The PDK used here is ASAP7 with modified .lib files: the timing, capacitance and power values were changed, while the .lef, .gds and wire RC files are unchanged. All results below are for the modified .lib, and differ from what the original PDK gives.

File: config.mk
export PLATFORM = asap7
export DESIGN_NAME = adc_capture
export DESIGN_NICKNAME = d
export VERILOG_FILES = /design/src/rtl/adc_pkg.sv /design/src/rtl/adc_clk_gen.sv /design/src/rtl/adc_capture.sv
export SDC_FILE = /design/constraint.sdc
export NUM_CORES = 1
export LEC_CHECK = 0
export ABC_AREA = 1
export BUFFER_PORTS_ARGS = -buffer_cell BUFx2_ASAP7_75t_R
export CORE_MARGIN = 0.75
export CORE_UTILIZATION = 45
export CORNER = WC
export CTS_BUF_LIST = BUFx4_ASAP7_75t_R BUFx8_ASAP7_75t_R BUFx16f_ASAP7_75t_R
export DETAILED_ROUTE_END_ITERATION = 16
export GPL_ROUTABILITY_DRIVEN = 1
export HOLD_SLACK_MARGIN = 10.0
export PLACE_DENSITY = 0.67
export SLEW_MARGIN = 15
export SYNTH_ARGS = -nofsm -noshare
export SYNTH_HDL_FRONTEND = slang
export SYNTH_SLANG_ARGS = --single-unit
export WC_NLDM_LIB_FILES = /design/modified/asap7sc7p5t_AO_RVT_SS_nldm_211120.lib /design/modified/asap7sc7p5t_INVBUF_RVT_SS_nldm_220122.lib /design/modified/asap7sc7p5t_OA_RVT_SS_nldm_211120.lib /design/modified/asap7sc7p5t_SIMPLE_RVT_SS_nldm_211120.lib /design/modified/asap7sc7p5t_SEQ_RVT_SS_nldm_220123.lib
File: constraint.sdc
# times in ps, capacitances in fF
create_clock -name clk -period 910 [get_ports clk]
set_input_delay 273 -clock clk [delete_from_list [all_inputs] [get_ports clk]]
set_output_delay 273 -clock clk [all_outputs]
set_load 2 [all_outputs]
File: src/rtl/adc_pkg.sv
// Shared types and helpers for the ADC capture front end.
package adc_pkg;

   localparam int DEF_DATA_WIDTH = 14;
   localparam int DEF_CNT_WIDTH  = 16;

   typedef enum logic [1:0] {
      IDLE,
      CAPTURE,
      DONE
   } state_t;

   // Offset-binary to two's complement is a flip of the sample MSB; en=0 passes raw.
   function automatic logic [31:0] ob_to_tc(input logic [31:0] raw,
                                            input int unsigned msb,
                                            input logic en);
      logic [31:0] mask;
      mask = 32'(en) << msb;
      return raw ^ mask;
   endfunction

endpackage

File: src/rtl/adc_clk_gen.sv
// Free-running conversion clock divider: 50% duty adc_clk and a sample strobe
// on the last cycle of each conversion period.
module adc_clk_gen #(
   parameter int CLK_DIV = 4
) (
   input  logic clk,
   input  logic rst_n,
   output logic adc_clk,
   output logic stb
);

   localparam int CW = $clog2(CLK_DIV);

   logic [CW-1:0] div_cnt;
   logic [CW-1:0] div_nxt;

   always_comb begin
      div_nxt = (div_cnt == CW'(CLK_DIV - 1)) ? '0 : div_cnt + CW'(1);
   end

   // adc_clk is registered from the next count so it tracks div_cnt in the same cycle
   always_ff @(posedge clk) begin
      if (!rst_n) begin
         div_cnt <= '0;
         adc_clk <= 1'b0;
      end else begin
         div_cnt <= div_nxt;
         adc_clk <= (div_nxt >= CW'(CLK_DIV / 2));
      end
   end

   assign stb = (div_cnt == CW'(CLK_DIV - 1));

endmodule

File: src/rtl/adc_capture.sv
// ADC capture: registers each conversion, converts to two's complement and
// writes bursts into the sample FIFO, dropping and counting samples when full.
module adc_capture
   import adc_pkg::*;
#(
   parameter int DATA_WIDTH = DEF_DATA_WIDTH,
   parameter int CLK_DIV    = 4,
   parameter int BURST_LEN  = 1024,
   parameter int CNT_WIDTH  = DEF_CNT_WIDTH,
   parameter int TWOS_COMP  = 1
) (
   input  logic                  clk,
   input  logic                  rst_n,
   input  logic                  start,
   input  logic                  abort,
   input  logic [DATA_WIDTH-1:0] adc_data,
   input  logic                  adc_otr,
   input  logic                  fifo_full,
   output logic                  adc_clk,
   output logic                  wr_en,
   output logic [DATA_WIDTH-1:0] wr_data,
   output logic                  busy,
   output logic                  done,
   output logic                  otr_flag,
   output logic [CNT_WIDTH-1:0]  ovf_cnt
);

   function automatic logic [CNT_WIDTH-1:0] sat_inc(input logic [CNT_WIDTH-1:0] v);
      return (&v) ? v : v + CNT_WIDTH'(1);
   endfunction

   state_t                state;
   state_t                state_nxt;
   logic                  stb_p0;
   logic                  vld_p1;
   logic [DATA_WIDTH-1:0] wr_data_p1;
   logic [CNT_WIDTH-1:0]  sample_cnt;
   logic [CNT_WIDTH-1:0]  ovf_cnt_r;
   logic                  otr_flag_r;

   adc_clk_gen #(
      .CLK_DIV (CLK_DIV)
   ) u_clk_gen (
      .clk     (clk),
      .rst_n   (rst_n),
      .adc_clk (adc_clk),
      .stb     (stb_p0)
   );

   always_comb begin
      state_nxt = state;
      case (state)
         IDLE: begin
            if (start) state_nxt = CAPTURE;
         end
         CAPTURE: begin
            if (abort) begin
               state_nxt = IDLE;
            end else if ((BURST_LEN != 0) && (sample_cnt == CNT_WIDTH'(BURST_LEN))) begin
               state_nxt = DONE;
            end
         end
         DONE:    state_nxt = IDLE;
         default: state_nxt = IDLE;
      endcase
   end

   // Stage p0 -> p1: strobe cycle registers the sample; write follows one cycle later
   always_ff @(posedge clk) begin
      if (!rst_n) begin
         state      <= IDLE;
         vld_p1     <= 1'b0;
         wr_data_p1 <= '0;
         sample_cnt <= '0;
         ovf_cnt_r  <= '0;
         otr_flag_r <= 1'b0;
      end else begin
         state  <= state_nxt;
         vld_p1 <= stb_p0 && (state == CAPTURE) && !fifo_full;
         if (stb_p0) begin
            wr_data_p1 <= DATA_WIDTH'(ob_to_tc(32'(adc_data), DATA_WIDTH - 1, TWOS_COMP != 0));
         end
         if ((state == IDLE) && start) begin
            sample_cnt <= '0;
            ovf_cnt_r  <= '0;
            otr_flag_r <= 1'b0;
         end else if ((state == CAPTURE) && stb_p0) begin
            sample_cnt <= sample_cnt + CNT_WIDTH'(1);
            if (fifo_full) ovf_cnt_r <= sat_inc(ovf_cnt_r);
            if (adc_otr)   otr_flag_r <= 1'b1;
         end
      end
   end

   assign wr_en    = vld_p1;
   assign wr_data  = wr_data_p1;
   assign busy     = (state == CAPTURE);
   assign done     = (state == DONE);
   assign otr_flag = otr_flag_r;
   assign ovf_cnt  = ovf_cnt_r;

endmodule

File: asap7_excerpts/config.mk
# Excerpt of asap7/config.mk
# A value set with ?= is a default, which the design's own settings replace.
export DONT_USE_CELLS          = *x1p*_ASAP7* *xp*_ASAP7*
export DONT_USE_CELLS          += SDF* ICG*
export PLACE_DENSITY ?= 0.60
export MIN_ROUTING_LAYER       ?= M2
export MIN_CLK_ROUTING_LAYER   ?= M4
export MAX_ROUTING_LAYER       ?= M7
File: asap7_excerpts/tech.lef
# Excerpt of asap7/lef/asap7_tech_1x_201209.lef
LAYER M2
  TYPE ROUTING ;
  DIRECTION HORIZONTAL ;
  WIDTH 0.018 ;
  PITCH 0.045 0.036 ;
END M2
LAYER M3
  TYPE ROUTING ;
  DIRECTION VERTICAL ;
  PITCH 0.036 ;
  WIDTH 0.018 ;
END M3
LAYER M4
  TYPE ROUTING ;
  DIRECTION HORIZONTAL ;
  PITCH 0.048 ;
  WIDTH 0.024 ;
END M4
LAYER M5
  TYPE ROUTING ;
  DIRECTION VERTICAL ;
  PITCH 0.048 ;
  WIDTH 0.024 ;
END M5
LAYER M6
  TYPE ROUTING ;
  DIRECTION HORIZONTAL ;
  PITCH 0.064 ;
  WIDTH 0.032 ;
END M6
LAYER M7
  TYPE ROUTING ;
  DIRECTION VERTICAL ;
  PITCH 0.064 ;
  WIDTH 0.032 ;
  TYPE ROUTING ;
  DIRECTION VERTICAL ;
END M7
# Excerpt of asap7/lef/asap7sc7p5t_28_R_1x_220121a.lef
SITE asap7sc7p5t
  CLASS CORE ;
  SIZE 0.054 BY 0.270 ;
END asap7sc7p5t
File: asap7_excerpts/setRC.tcl
# Excerpt of asap7/setRC.tcl
# kohm/um and fF/um, for estimates until the routed wires are extracted.
set_layer_rc -layer M2 -resistance 4.62311E-02 -capacitance 1.84542E-01
set_layer_rc -layer M3 -resistance 3.63251E-02 -capacitance 1.53955E-01
set_layer_rc -layer M4 -resistance 2.03083E-02 -capacitance 1.89434E-01
set_layer_rc -layer M5 -resistance 1.93005E-02 -capacitance 1.71593E-01
set_layer_rc -layer M6 -resistance 1.18619E-02 -capacitance 1.76146E-01
set_layer_rc -layer M7 -resistance 1.25311E-02 -capacitance 1.47030E-01
set_wire_rc -signal -resistance 3.23151E-02 -capacitance 1.73323E-01
set_wire_rc -clock -resistance 5.13971E-02 -capacitance 1.44549E-01
File: asap7_excerpts/modified/cells.lib
/* modified .lib (not the original values) */
/* An excerpt, not the whole library; the values are the modified ones that the flow read. Cells:
   for some kinds of gate, the type with the most total area after synthesis of run 1. It also
   covers part of the worst setup path after synthesis of run 1. Delay tables are given for some
   arcs of that path, cut to the rows and columns near its slews and loads. Where several tables fit
   an arc's edges, the slowest sets its delay; tables that set no delay on this path are left out.
   Further tables are examples, with their first few index points only. All files have the units and
   conditions of the first. Other cells, attributes and tables are omitted. */
/* /design/modified/asap7sc7p5t_AO_RVT_SS_nldm_211120.lib (modified) */
library (asap7sc7p5t_AO_RVT_SS_nldm_211120) {
  delay_model : table_lookup;
  capacitive_load_unit (1,ff);
  leakage_power_unit : "1pW";
  time_unit : "1ps";
  voltage_unit : "1V";
  nom_voltage : 0.63;
  lu_table_template (delay_template_7x7_x1) {
    variable_1 : input_net_transition;
    variable_2 : total_output_net_capacitance;
  }
  power_lut_template (power_template_7x7_x1) {
    variable_1 : input_transition_time;
    variable_2 : total_output_net_capacitance;
  }
  cell (AO21x1_ASAP7_75t_R) {
    area : 0.08748;
    pin (Y) {
      direction : output;
      function : "(A1 * A2) + (B)";
      timing () {
        related_pin : "B";
        timing_sense : positive_unate;
        timing_type : combinational;
        when : "(!A1 * A2)";
        cell_fall (delay_template_7x7_x1) {
          index_1 ("20, 40");
          index_2 ("0.72, 1.44, 2.88");
          values ( \
            "20.2424, 22.9296, 27.5312", \
            "22.9723, 25.6609, 30.2772" \
          );
        }
      }
    }
    pin (A1) {
      direction : input;
      capacitance : 0.519651;
    }
    pin (A2) {
      direction : input;
      capacitance : 0.533535;
    }
    pin (B) {
      direction : input;
      capacitance : 0.534432;
    }
  }
  cell (AOI21x1_ASAP7_75t_R) {
    area : 0.11664;
    leakage_power () {
      value : 1645.98;
    }
    pin (Y) {
      direction : output;
      function : "(!A1 * !B) + (!A2 * !B)";
      timing () {
        related_pin : "B";
        timing_sense : negative_unate;
        timing_type : combinational;
        when : "(A1 * !A2)";
        cell_rise (delay_template_7x7_x1) {
          index_1 ("5, 10, 20");
          index_2 ("0.36, 0.72");
          values ( \
            "7.38241, 8.78468", \
            "8.13978, 9.56153", \
            "9.89851, 11.2979" \
          );
        }
      }
      internal_power () {
        related_pin : "B";
        when : "(!A1 * !A2)";
        rise_power (power_template_7x7_x1) {
          index_1 ("5, 10");
          index_2 ("0.36, 0.72");
          values ( \
            "0.150489, 0.152332", \
            "0.147896, 0.148873" \
          );
        }
      }
    }
    pin (A1) {
      direction : input;
      capacitance : 1.03974;
    }
    pin (A2) {
      direction : input;
      capacitance : 0.894206;
    }
    pin (B) {
      direction : input;
      capacitance : 1.07701;
    }
  }
}
/* /design/modified/asap7sc7p5t_INVBUF_RVT_SS_nldm_220122.lib (modified) */
library (asap7sc7p5t_INVBUF_RVT_SS_nldm_211120) {
  lu_table_template (delay_template_7x7_x1) {
    variable_1 : input_net_transition;
    variable_2 : total_output_net_capacitance;
  }
  power_lut_template (power_template_7x7_x1) {
    variable_1 : input_transition_time;
    variable_2 : total_output_net_capacitance;
  }
  cell (BUFx2_ASAP7_75t_R) {
    area : 0.0729;
    leakage_power () {
      value : 1961.34;
    }
    pin (Y) {
      direction : output;
      function : "A";
      timing () {
        related_pin : "A";
        timing_sense : positive_unate;
        timing_type : combinational;
        cell_fall (delay_template_7x7_x1) {
          index_1 ("20, 40");
          index_2 ("2.88, 5.76, 11.52");
          values ( \
            "25.9488, 31.4, 41.4063", \
            "30.8054, 36.2349, 46.1375" \
          );
        }
      }
    }
    pin (A) {
      direction : input;
      capacitance : 0.633125;
    }
  }
  cell (INVx1_ASAP7_75t_R) {
    area : 0.04374;
    leakage_power () {
      value : 459.653;
    }
    pin (Y) {
      direction : output;
      function : "!A";
      timing () {
        related_pin : "A";
        timing_sense : negative_unate;
        timing_type : combinational;
        cell_fall (delay_template_7x7_x1) {
          index_1 ("20, 40, 80");
          index_2 ("2.88, 5.76");
          values ( \
            "15.7682, 24.8425", \
            "20.7507, 29.8171", \
            "28.6181, 39.8736" \
          );
        }
      }
      internal_power () {
        related_pin : "A";
        rise_power (power_template_7x7_x1) {
          index_1 ("5, 10, 20");
          index_2 ("0.72, 1.44");
          values ( \
            "0.0958784, 0.0973585", \
            "0.0931376, 0.0952473", \
            "0.0899971, 0.0914557" \
          );
        }
      }
    }
    pin (A) {
      direction : input;
      capacitance : 0.61928;
    }
  }
}
/* /design/modified/asap7sc7p5t_OA_RVT_SS_nldm_211120.lib (modified) */
library (asap7sc7p5t_OA_RVT_SS_nldm_211120) {
  lu_table_template (delay_template_7x7_x1) {
    variable_1 : input_net_transition;
    variable_2 : total_output_net_capacitance;
  }
  cell (OA211x2_ASAP7_75t_R) {
    area : 0.11664;
    leakage_power () {
      value : 2716.11;
    }
    pin (Y) {
      direction : output;
      function : "(A1 * B * C) + (A2 * B * C)";
      timing () {
        related_pin : "A1";
        timing_sense : positive_unate;
        timing_type : combinational;
        cell_rise (delay_template_7x7_x1) {
          index_1 ("5, 10");
          index_2 ("1.44, 2.88");
          values ( \
            "34.0505, 39.9226", \
            "35.2993, 41.1569" \
          );
        }
      }
    }
    pin (A1) {
      direction : input;
      capacitance : 0.438942;
    }
    pin (A2) {
      direction : input;
      capacitance : 0.466961;
    }
    pin (B) {
      direction : input;
      capacitance : 0.353994;
    }
    pin (C) {
      direction : input;
      capacitance : 0.363901;
    }
  }
}
/* /design/modified/asap7sc7p5t_SIMPLE_RVT_SS_nldm_211120.lib (modified) */
library (asap7sc7p5t_SIMPLE_RVT_SS_nldm_211120) {
  lu_table_template (delay_template_7x7_x1) {
    variable_1 : input_net_transition;
    variable_2 : total_output_net_capacitance;
  }
  cell (AND2x2_ASAP7_75t_R) {
    area : 0.08748;
    leakage_power () {
      value : 1739.01;
    }
    pin (Y) {
      direction : output;
      function : "(A * B)";
      timing () {
        related_pin : "B";
        timing_sense : positive_unate;
        timing_type : combinational;
        cell_rise (delay_template_7x7_x1) {
          index_1 ("10, 20, 40, 80");
          index_2 ("5.76, 11.52");
          values ( \
            "42.5862, 60.3613", \
            "45.6314, 63.3693", \
            "51.5035, 69.2325", \
            "60.5016, 78.3084" \
          );
        }
      }
    }
    pin (A) {
      direction : input;
      capacitance : 0.451971;
    }
    pin (B) {
      direction : input;
      capacitance : 0.495292;
    }
  }
  cell (NAND2x1_ASAP7_75t_R) {
    area : 0.08748;
    leakage_power () {
      value : 1040.3;
    }
    pin (Y) {
      direction : output;
      function : "(!A) + (!B)";
      timing () {
        related_pin : "A";
        timing_sense : negative_unate;
        timing_type : combinational;
        cell_rise (delay_template_7x7_x1) {
          index_1 ("5, 10");
          index_2 ("1.44, 2.88");
          values ( \
            "12.7251, 18.7231", \
            "13.8127, 19.8356" \
          );
        }
      }
    }
    pin (A) {
      direction : input;
      capacitance : 1.27636;
    }
    pin (B) {
      direction : input;
      capacitance : 1.27573;
    }
  }
  cell (NOR2x1_ASAP7_75t_R) {
    area : 0.08748;
    leakage_power () {
      value : 1568.93;
    }
    pin (Y) {
      direction : output;
      function : "(!A * !B)";
      timing () {
        related_pin : "A";
        timing_sense : negative_unate;
        timing_type : combinational;
        cell_rise (delay_template_7x7_x1) {
          index_1 ("5, 10");
          index_2 ("0.72, 1.44");
          values ( \
            "12.1319, 16.1775", \
            "13.5518, 17.6274" \
          );
        }
      }
    }
    pin (A) {
      direction : input;
      capacitance : 1.23167;
    }
    pin (B) {
      direction : input;
      capacitance : 1.25191;
    }
  }
  cell (OR3x1_ASAP7_75t_R) {
    area : 0.08748;
    leakage_power () {
      value : 1406.04;
    }
    pin (Y) {
      direction : output;
      function : "(A) + (B) + (C)";
      timing () {
        related_pin : "A";
        timing_sense : positive_unate;
        timing_type : combinational;
        cell_rise (delay_template_7x7_x1) {
          index_1 ("5, 10");
          index_2 ("0.72, 1.44, 2.88");
          values ( \
            "18.2883, 22.9213, 31.7993", \
            "19.9462, 24.6021, 33.5218" \
          );
        }
      }
    }
    pin (A) {
      direction : input;
      capacitance : 0.724916;
    }
    pin (B) {
      direction : input;
      capacitance : 0.674392;
    }
    pin (C) {
      direction : input;
      capacitance : 0.67508;
    }
  }
  cell (XOR2x2_ASAP7_75t_R) {
    area : 0.16038;
    leakage_power () {
      value : 2073.66;
    }
    pin (Y) {
      direction : output;
      function : "(A * !B) + (!A * B)";
      timing () {
        related_pin : "A";
        timing_sense : positive_unate;
        timing_type : combinational;
        when : "!B";
        cell_rise (delay_template_7x7_x1) {
          index_1 ("5, 10, 20");
          index_2 ("1.44, 2.88, 5.76");
          values ( \
            "29.1569, 34.5461, 43.8317", \
            "30.4426, 35.8203, 45.0993", \
            "32.6573, 38.0348, 47.2989" \
          );
        }
      }
    }
    pin (A) {
      direction : input;
      capacitance : 0.83031;
    }
    pin (B) {
      direction : input;
      capacitance : 0.883133;
    }
  }
}
/* /design/modified/asap7sc7p5t_SEQ_RVT_SS_nldm_220123.lib (modified) */
library (asap7sc7p5t_SEQ_RVT_SS_nldm_220123) {
  lu_table_template (delay_template_7x7) {
    variable_1 : input_net_transition;
    variable_2 : total_output_net_capacitance;
  }
  power_lut_template (passive_power_template_7x1) {
    variable_1 : input_transition_time;
  }
  cell (DFFHQNx1_ASAP7_75t_R) {
    area : 0.2916;
    leakage_power () {
      value : 2581.56;
    }
    pin (QN) {
      direction : output;
      function : "IQN";
      timing () {
        related_pin : "CLK";
        timing_sense : non_unate;
        timing_type : rising_edge;
        cell_rise (delay_template_7x7) {
          index_1 ("5, 10, 20");
          index_2 ("0.72, 1.44");
          values ( \
            "52.3591, 58.1664", \
            "53.7324, 59.5357", \
            "56.5293, 62.329" \
          );
        }
      }
    }
    pin (CLK) {
      direction : input;
      capacitance : 0.589562;
      internal_power () {
        when : "(!D * !QN)";
        fall_power (passive_power_template_7x1) {
          index_1 ("5, 10");
          values ( \
            "0.442276, 0.440215" \
          );
        }
      }
    }
    pin (D) {
      direction : input;
      capacitance : 0.692638;
    }
    ff (IQN,IQNN) {
      clocked_on : "CLK";
      next_state : "!D";
    }
  }
}
Results with the modified .lib:
# The excerpt's cells in the synthesized netlist of run 1
# synth_cell_usage
cell_type	n	total_area_um2
DFFHQNx1	52	15.163
INVx1	89	3.893
AOI21x1	33	3.849
NAND2x1	41	3.587
NOR2x1	28	2.449
AO21x1	27	2.362
OA211x2	15	1.750
BUFx2	22	1.604
AND2x2	6	0.525
OR3x1	5	0.437
XOR2x2	2	0.321
other types (18)	66	9.069
all cells	386	45.008

# Cell delays on the worst setup path before layout of run 1
# Ideal clock, no wire load.
# synth_launch
kind	input to register
input_arrival_ps	273.0
# synth_arcs
cell_type	pins	edges	input_transition_ps	load_cap_fF	arc_delay_ps
NAND2x1	A to Y	fall to rise	0.0	1.59	12.2
AND2x2	B to Y	rise to rise	21.1	7.02	49.8
INVx1	A to Y	rise to fall	53.3	4.63	29.3
BUFx2	A to Y	fall to fall	35.8	6.96	37.3
AO21x1	B to Y	fall to fall	28.6	1.07	22.7
AOI21x1	B to Y	fall to rise	11.2	0.69	9.7
# synth_path_end
t_arrival_ps	434.1
required_time_ps	887.8
setup_slack_ps	453.8

Results with the modified .lib:
==> metrics.md, run 1 <==
| Metric | Value |
|---|---|
| Worst Hold End | ovf_cnt[15] |
| CTS Sinks | 52 |
| FF-to-FF End | ovf_cnt[0] |
| Commonest non-fill, non-tap cell in the layout | INVx1 |
| Via Count | roughly 2900 |
| Cells after DPL | 487 |
| Overall routing resource usage | under 10% |
| GR Util M4 | under 10% |
| Hold path startpoint | ovf_cnt[15] |
| Number of max-cap violations | 0 |
| Slew @ Worst Pin | about 250 ps |
| # resized after CTS | 0 |
| Max_slew headroom | roughly a fifth |
| Synth Instances | around 390 |
| Main synth FF type | DFFHQNx1 |
| Fin cells | about 500 |
| Sw Share | a little under a third |
| First drt pass iteration count | 4 |
| ANT nets after route | 0 |
| Minimum clock period | just under 500 ps |
| Synth warn | 1 |
| Global-route M2 utilization | around 17% |
| Setup Skew | about 5 ps |
| Chip Height | 11.50 um |
| RSZ-0062 raised after global routing | no |
| Startpoint types | primary input |
| Std-Cell Core Area | 97.10 um2 |
| I/O Buffers | 54 |
| Reg2Reg Launch Point | u_clk_gen.div_cnt[0] |
| Clk pin slew, worst setup/hold paths | 37 ps |
| WP data arrival | 543 ps |
| Vias in the first global route | 2847 |
| Layout cell share with drive strength beyond 1 | a little over a quarter |
| Worst IR Drop VDD | between 700 and 800 uV |
| Width of the die | between 10 and 15 um |
| Sequential fraction of the synthesis area | ~34% |
| R2r setup slk | ~500 ps |
| Reg2Reg Depth | 8 |
| Routing usage on M3 | roughly 14% |
| Largest net degree at the start of global routing | 25 |
| Outcome | finished, final reports clean |
| FMAX | slightly above 2000 MHz |
| Initial Util | 46.35% |
| Hold Path Class | reg -> reg |
| Final hold vios | 0 |
| Setup TNS | 0 ps |
| Synth Register Bits | 52 |
| Post-CTS setup buffer count | 0 |
| Final number of max-transition violations | 0 |
| Initial detailed-routing violation count | roughly 60 |
| Routed WL per cell | 1.479 um |
| Synth unique cells | 29 |
| Hold_buf cts | 0 |
| CTS tree | done |
| First-pass GRT wire length | 1256 um |
| Clock Tree Buf Depth | 2 |
| Vias/cell | a little under 6 |
| Row cnt | 36 |
| Most frequent cells in the layout | INVx1, BUFx2, DFFHQNx1 |
| Die area | 132.3 um2 |
| CP Capture Type | flip-flop |
| Final setup fails | 0 |
| CP required | 956 ps |
| DRC | 0 |
| Syn Std Cell Area | between 40 and 50 um2 |
| Placed inst area | 49.00 um2 |
| Switch Pwr | 0.02780 mW |
| Final Cycle Share | 54.61% |
| Clock power frac | roughly a third |
| Final nets | between 400 and 500 |
| Layout area overhead | 10.59% |
| H-tree lvl count | 2 |
| Cell-internal power | between 0.06 and 0.07 mW |
| Logic pwr share | about 10% |
| Root Driver | BUFx4 |
| Syn_nets | 406 |
| CP Class | in -> reg |
| Io pins | 55 |
| Latest clock arrival within the worst-skew pair | between 60 and 70 ps |
| Gr busiest metal | M2 |
| Post-DP HPWL | 564.4 um |
| CTS Buf Count | 5 |
| CP max FO | 24 |
| Cell Pwr Density | 1847 nW/um2 |
| Final GP Congestion | approximately 0.52 |
| Ant diodes | 0 |
| Ys async rst share | 0% |
| Reg power frac | 58.7% |
| Final Instance Area | roughly 50 um2 |
| Global route total overflow | 0 |
| DRT Wirelength | approximately 730 um |
| Worst Hold Depth | 1 |
| Pleak | ~540 nW |
| Syn avg cell area | between 0.1 and 0.15 um2 |
## synth_stat cells, types with 2 or more instances
cell type  number  area, um2
AND2x2          6     0.5249
AND3x1          4     0.3499
AND4x1          4     0.4082
AO21x1         27      2.362
AO31x2          3     0.6998
AOI211x1        4     0.6998
AOI21x1        33      3.849
AOI221x1        2     0.4082
BUFx2          22      1.604
BUFx6f          3     0.4374
DFFHQNx1       52      15.16
INVx1          89      3.893
INVx2           9     0.5249
NAND2x1        41      3.587
NAND3x1        15      2.406
NAND3x2         2     0.5832
NOR2x1         28      2.449
NOR2x2          7      1.021
OA211x2        15      1.750
OA21x2          3     0.3062
OAI21x1         3     0.3499
OR2x2           2     0.1750
OR3x1           5     0.4374
XOR2x2          2     0.3208
## metal layers
layer,wire (um),up-vias
M1,-,1258
M2,326,1560
M3,344,94
M4,48,23
M5,13,0
M6,0,0
M7,0,-
## power groups by stage
stage,registers [mW],logic (mW),clock network [mW]
2_1_floorplan,0.0560,0.00749,0
3_5_place_dp,0.0561,0.00922,0
3_3_place_gp,0.0561,0.00919,0
5_1_grt,0.0539,0.00975,0.0311
4_1_cts,0.0540,0.00927,0.0293
6_report,0.0539,0.00915,0.0288
## final cells by class
cell class	count	area [um2]
well taps	72	2.100
fillers	543	47.33
multi-input cells	211	23.39
clock inverters	3	0.2624
clock buffers	5	0.5103
repair buffers	54	3.937
flip-flops and latches	52	15.16
inverters	98	4.418
## worst max-delay path, stage by stage
cell and delay, ps:
BUFx2 35, AND2x2 61, INVx1 96, OR3x1 62, INVx1 11
## through the flow
stage / util, % / power, mW / hold slack, ps / setup slack (ps)
after floorplan: - / 0.06354 / 53.70 / 453.8
after global placement: 50.47 / 0.06525 / 56.53 / 347.0
after detailed placement: 50.47 / 0.06529 / 56.75 / 343.7
after CTS: 51.26 / 0.09254 / 57.25 / 411.1
after global routing: 51.26 / 0.09478 / 58.35 / 401.6
final: 51.26 / 0.09194 / 56.57 / 413.0
## sequential cells by signal, indices dropped and copies added (netlist names)
register / cells
ovf_cnt: 16
sample_cnt: 16
wr_data: 14
state: 2
u_clk_gen.div_cnt: 2
otr_flag: 1
wr_en: 1
## worst max path at each step
stage,from,endpoint,cells after the start
CTS,rst_n,sample_cnt[2],5
floorplan,start,sample_cnt[7],6
global route,rst_n,sample_cnt[2],5
global placement,rst_n,sample_cnt[2],5
finish,rst_n,sample_cnt[2],5
detailed placement,rst_n,sample_cnt[2],5
## logic make-up (layout without fill, tap and decap cells)
logic type                Yosys count  after routing  share of synthesized area, %
buffers and inverters             123            160                         14.35
AOI/OAI and AO/OA                  91             91                         23.49
DFF                                52             52                         33.69
xor gates and xnor gates            2              2                        0.7127
and+or+nand+nor                   118            118                         27.76
Note: power is estimated with default switching activity, not from simulation.
==> inputs of run 2 (changes only) <==
==> constraint.sdc (replaced) <==
# times in ps, capacitances in fF
create_clock -name clk -period 470 [get_ports clk]
set_input_delay 141 -clock clk [delete_from_list [all_inputs] [get_ports clk]]
set_output_delay 141 -clock clk [all_outputs]
set_load 2 [all_outputs]
Results with the modified .lib:
==> run 2 against run 1 <==
  * Clock-buffer cell count did not move
  * Register-to-register slack got worse by 410 ps
  * Die area did not move
  * Final cell count rose by 0.40%
  * Global-route usage fell by 0.31 points
  * Final area rose by 0.32%
  * Sequential cell count did not move
  * Via count fell by 0.61%
  * Worst hold slack got worse by 1.3 ps
  * Core utilization rose by 0.17 points
  * Non-clock buffer count rose by 2
  * Highest routed layer unchanged
==> metrics.md, run 2 (synthesis gave the netlist of run 1 again) <==
| Metric | Value |
|---|---|
| DRT Wirelength | 713 um (was 732 um) |
| Std-Cell Core Area | 97.10 um2 (unchanged) |
| Reg2Reg Launch Point | u_clk_gen.div_cnt[0] (unchanged) |
| Routed WL per cell | 1.435 um (was 1.479 um) |
| Clk pin slew, worst setup/hold paths | 37 ps (about the same) |
| Hold_buf cts | 0 (unchanged) |
| RSZ-0062 raised after global routing | no (unchanged) |
| Slew @ Worst Pin | 109.5 ps (was 252.1 ps) |
| Clock Tree Buf Depth | 2 (unchanged) |
| Commonest non-fill, non-tap cell in the layout | INVx1 (unchanged) |
| Cell-internal power | 0.1233 mW (was 0.06361 mW) |
| Final Cycle Share | between 80% and 90% |
| CP required | 528 ps (was 956 ps) |
| Worst Hold Depth | 1 (unchanged) |
| Post-DP HPWL | 557.7 um (was 564.4 um) |
| I/O Buffers | 54 (unchanged) |
| Layout area overhead | 10.95% (was 10.59%) |
| Sw Share | 30.21% (was 30.23%) |
| Hold path startpoint | ovf_cnt[15] (unchanged) |
| WP data arrival | 443 ps (was 543 ps) |
| Max_slew headroom | 65.79% (was 21.22%) |
| Slowest cell on crit path | DFFHQNx1 (was INVx1) |
| Via Count | 2917 (was 2935) |
| Switch Pwr | 0.05361 mW (was 0.02780 mW) |
| Setup TNS | 0 ps (unchanged) |
| Vias/cell | 5.869 (was 5.929) |
| Ant diodes | 0 (unchanged) |
| First-pass GRT wire length | 1214 um (was 1256 um) |
| Io pins | 55 (unchanged) |
| # resized after CTS | 0 (unchanged) |
| Clock power frac | 31.3% (was 31.4%) |
| Chip Height | 11.50 um (unchanged) |
| Post-CTS setup buffer count | 0 (unchanged) |
| Die area | 132.3 um2 (unchanged) |
| Most frequent cells in the layout | INVx1, BUFx2, DFFHQNx1 (unchanged) |
| H-tree lvl count | 2 (unchanged) |
| Seq. cell area | 15.16 um2 (unchanged) |
| Number of max-cap violations | 0 (unchanged) |
| CTS Sinks | 52 (unchanged) |
| CTS tree | done (unchanged) |
| Pleak | 540.7 nW (was 537.0 nW) |
| Outcome | finished, final reports clean (unchanged) |
| CP Class | reg -> reg (was in -> reg) |
| First drt pass iteration count | 3 (was 4) |
| CP Cell Sequence | INVx2 > NAND2x2 > NOR2x2 > NAND2x1 > AOI21x1 > BUFx2 > NOR2x1 > INVx1 > AOI21x1 (was BUFx2 > AND2x2 > INVx1 > OR3x1 > INVx1) |
| Largest net degree at the start of global routing | 19 (was 25) |
| Worst IR Drop VDD | 1538 uV (was 736.9 uV) |
| Cell Pwr Density | 3554 nW/um2 (was 1847 nW/um2) |
| CP max FO | 16 (was 24) |
| DRC | 0 (unchanged) |
| Placed inst area | 49.16 um2 (was 49.00 um2) |
| Cells after DPL | 489 (was 487) |
| Hold Path Class | reg -> reg (unchanged) |
| Vias in the first global route | 2823 (was 2847) |
| Global route total overflow | 0 (unchanged) |
| Multi-input gate area | 23.39 um2 (unchanged) |
| Row cnt | 36 (unchanged) |
| FMAX | approximately 2600 MHz |
| CP startpoint | u_clk_gen.div_cnt[0] (was rst_n) |
| Layout cell share with drive strength beyond 1 | 27.29% (was 26.95%) |
| CTS Buf Count | 5 (unchanged) |
| Reg2Reg Depth | 9 (was 8) |
| Initial detailed-routing violation count | 69 (was 59) |
| Final setup fails | 0 (unchanged) |
| Overall routing resource usage | 6.730% (was 7.039%) |
| Startpoint types | flip-flop (was primary input) |
| Minimum clock period | 384.4 ps |
| ANT nets after route | 0 (unchanged) |
| Filler cells | 533 (was 543) |
| Root Driver | BUFx4 (unchanged) |
| CP Capture Type | flip-flop (unchanged) |
| Initial Util | 46.35% (unchanged) |
| Peak per-stage delay on the critical path | 82 ps (was 96 ps) |
| Final GP Congestion | 0.5626 (was 0.5208) |
| Latest clock arrival within the worst-skew pair | 62 ps (was 61 ps) |
| CP most frequent cell | AOI21x1 (was INVx1) |
| Final hold vios | 0 (unchanged) |
| Reg power frac | 58.8% (was 58.7%) |
| Final number of max-transition violations | 0 (unchanged) |
| Setup Skew | 5.451 ps (was 4.885 ps) |
| Final nets | 444 (was 442) |
| Width of the die | 11.50 um (unchanged) |
| Final Instance Area | 49.94 um2 (was 49.78 um2) |
| Fin cells | 497 (was 495) |
| Logic pwr share | 9.9% (was 10.0%) |
run 2: cell types whose count changed in the layout (fill, tap and decap cells not counted), sizes merged:
cell / delta
BUF: +2
run 2: area by class of cell:
class,count,area share [%]
Inverter,98,8.847
Multi-Input combinational cell,211,46.83
Sequential cell,52,30.36
Timing Repair Buffer,56,8.204
Clock buffer,5,1.022
Clock inverter,3,0.5255
Tap cell,72,4.204
run 2: routing by layer:
| layer | GRT usage (%) | vias to the layer above | wire length (um) |
|---|---|---|---|
| M1 | - | 1262 | - |
| M2 | 15.98 | 1524 | 316 |
| M3 | 13.05 | 105 | 322 |
| M4 | 2.273 | 26 | 54 |
| M5 | 1.550 | 0 | 19 |
| M6 | 0 | 0 | 0 |
| M7 | 0 | - | 0 |
run 2: stage by stage:
stage | hold slack, ps | worst slack, ps | utilization (%) | power [mW]
final | 55.26 | 85.57 | 51.43 | 0.1775
after global routing | 59.41 | 70.93 | 51.43 | 0.1824
after CTS | 55.26 | 91.66 | 51.43 | 0.1789
after detailed placement | 55.78 | 70.55 | 50.63 | 0.1260
after global placement | 56.15 | 71.21 | 50.63 | 0.1260
after floorplan | 53.70 | 145.8 | - | 0.1226
run 2: power groups by stage:
| stage | logic [mW] | registers [mW] | clock network [mW] |
|---|---|---|---|
| 2_1_floorplan | 0.0141 | 0.108 | 0 |
| 3_3_place_gp | 0.0175 | 0.108 | 0 |
| 4_1_cts | 0.0176 | 0.104 | 0.0569 |
| 6_report | 0.0175 | 0.104 | 0.0556 |
| 5_1_grt | 0.0186 | 0.104 | 0.0595 |
| 3_5_place_dp | 0.0176 | 0.108 | 0 |
run 2: final timing paths:
check | slack (ps) | to
min reg2reg | 55 | ovf_cnt[15]
min | 55 | ovf_cnt[15]
max reg2reg | 86 | ovf_cnt[3]
max | 86 | ovf_cnt[3]
run 2: worst max-delay path, delay by kind of cell, from the launching register on:
kind            cells  cell delay, ps
compound gates      2              43
buf+inv             3             106
flops               1              82
simple gates        4             137
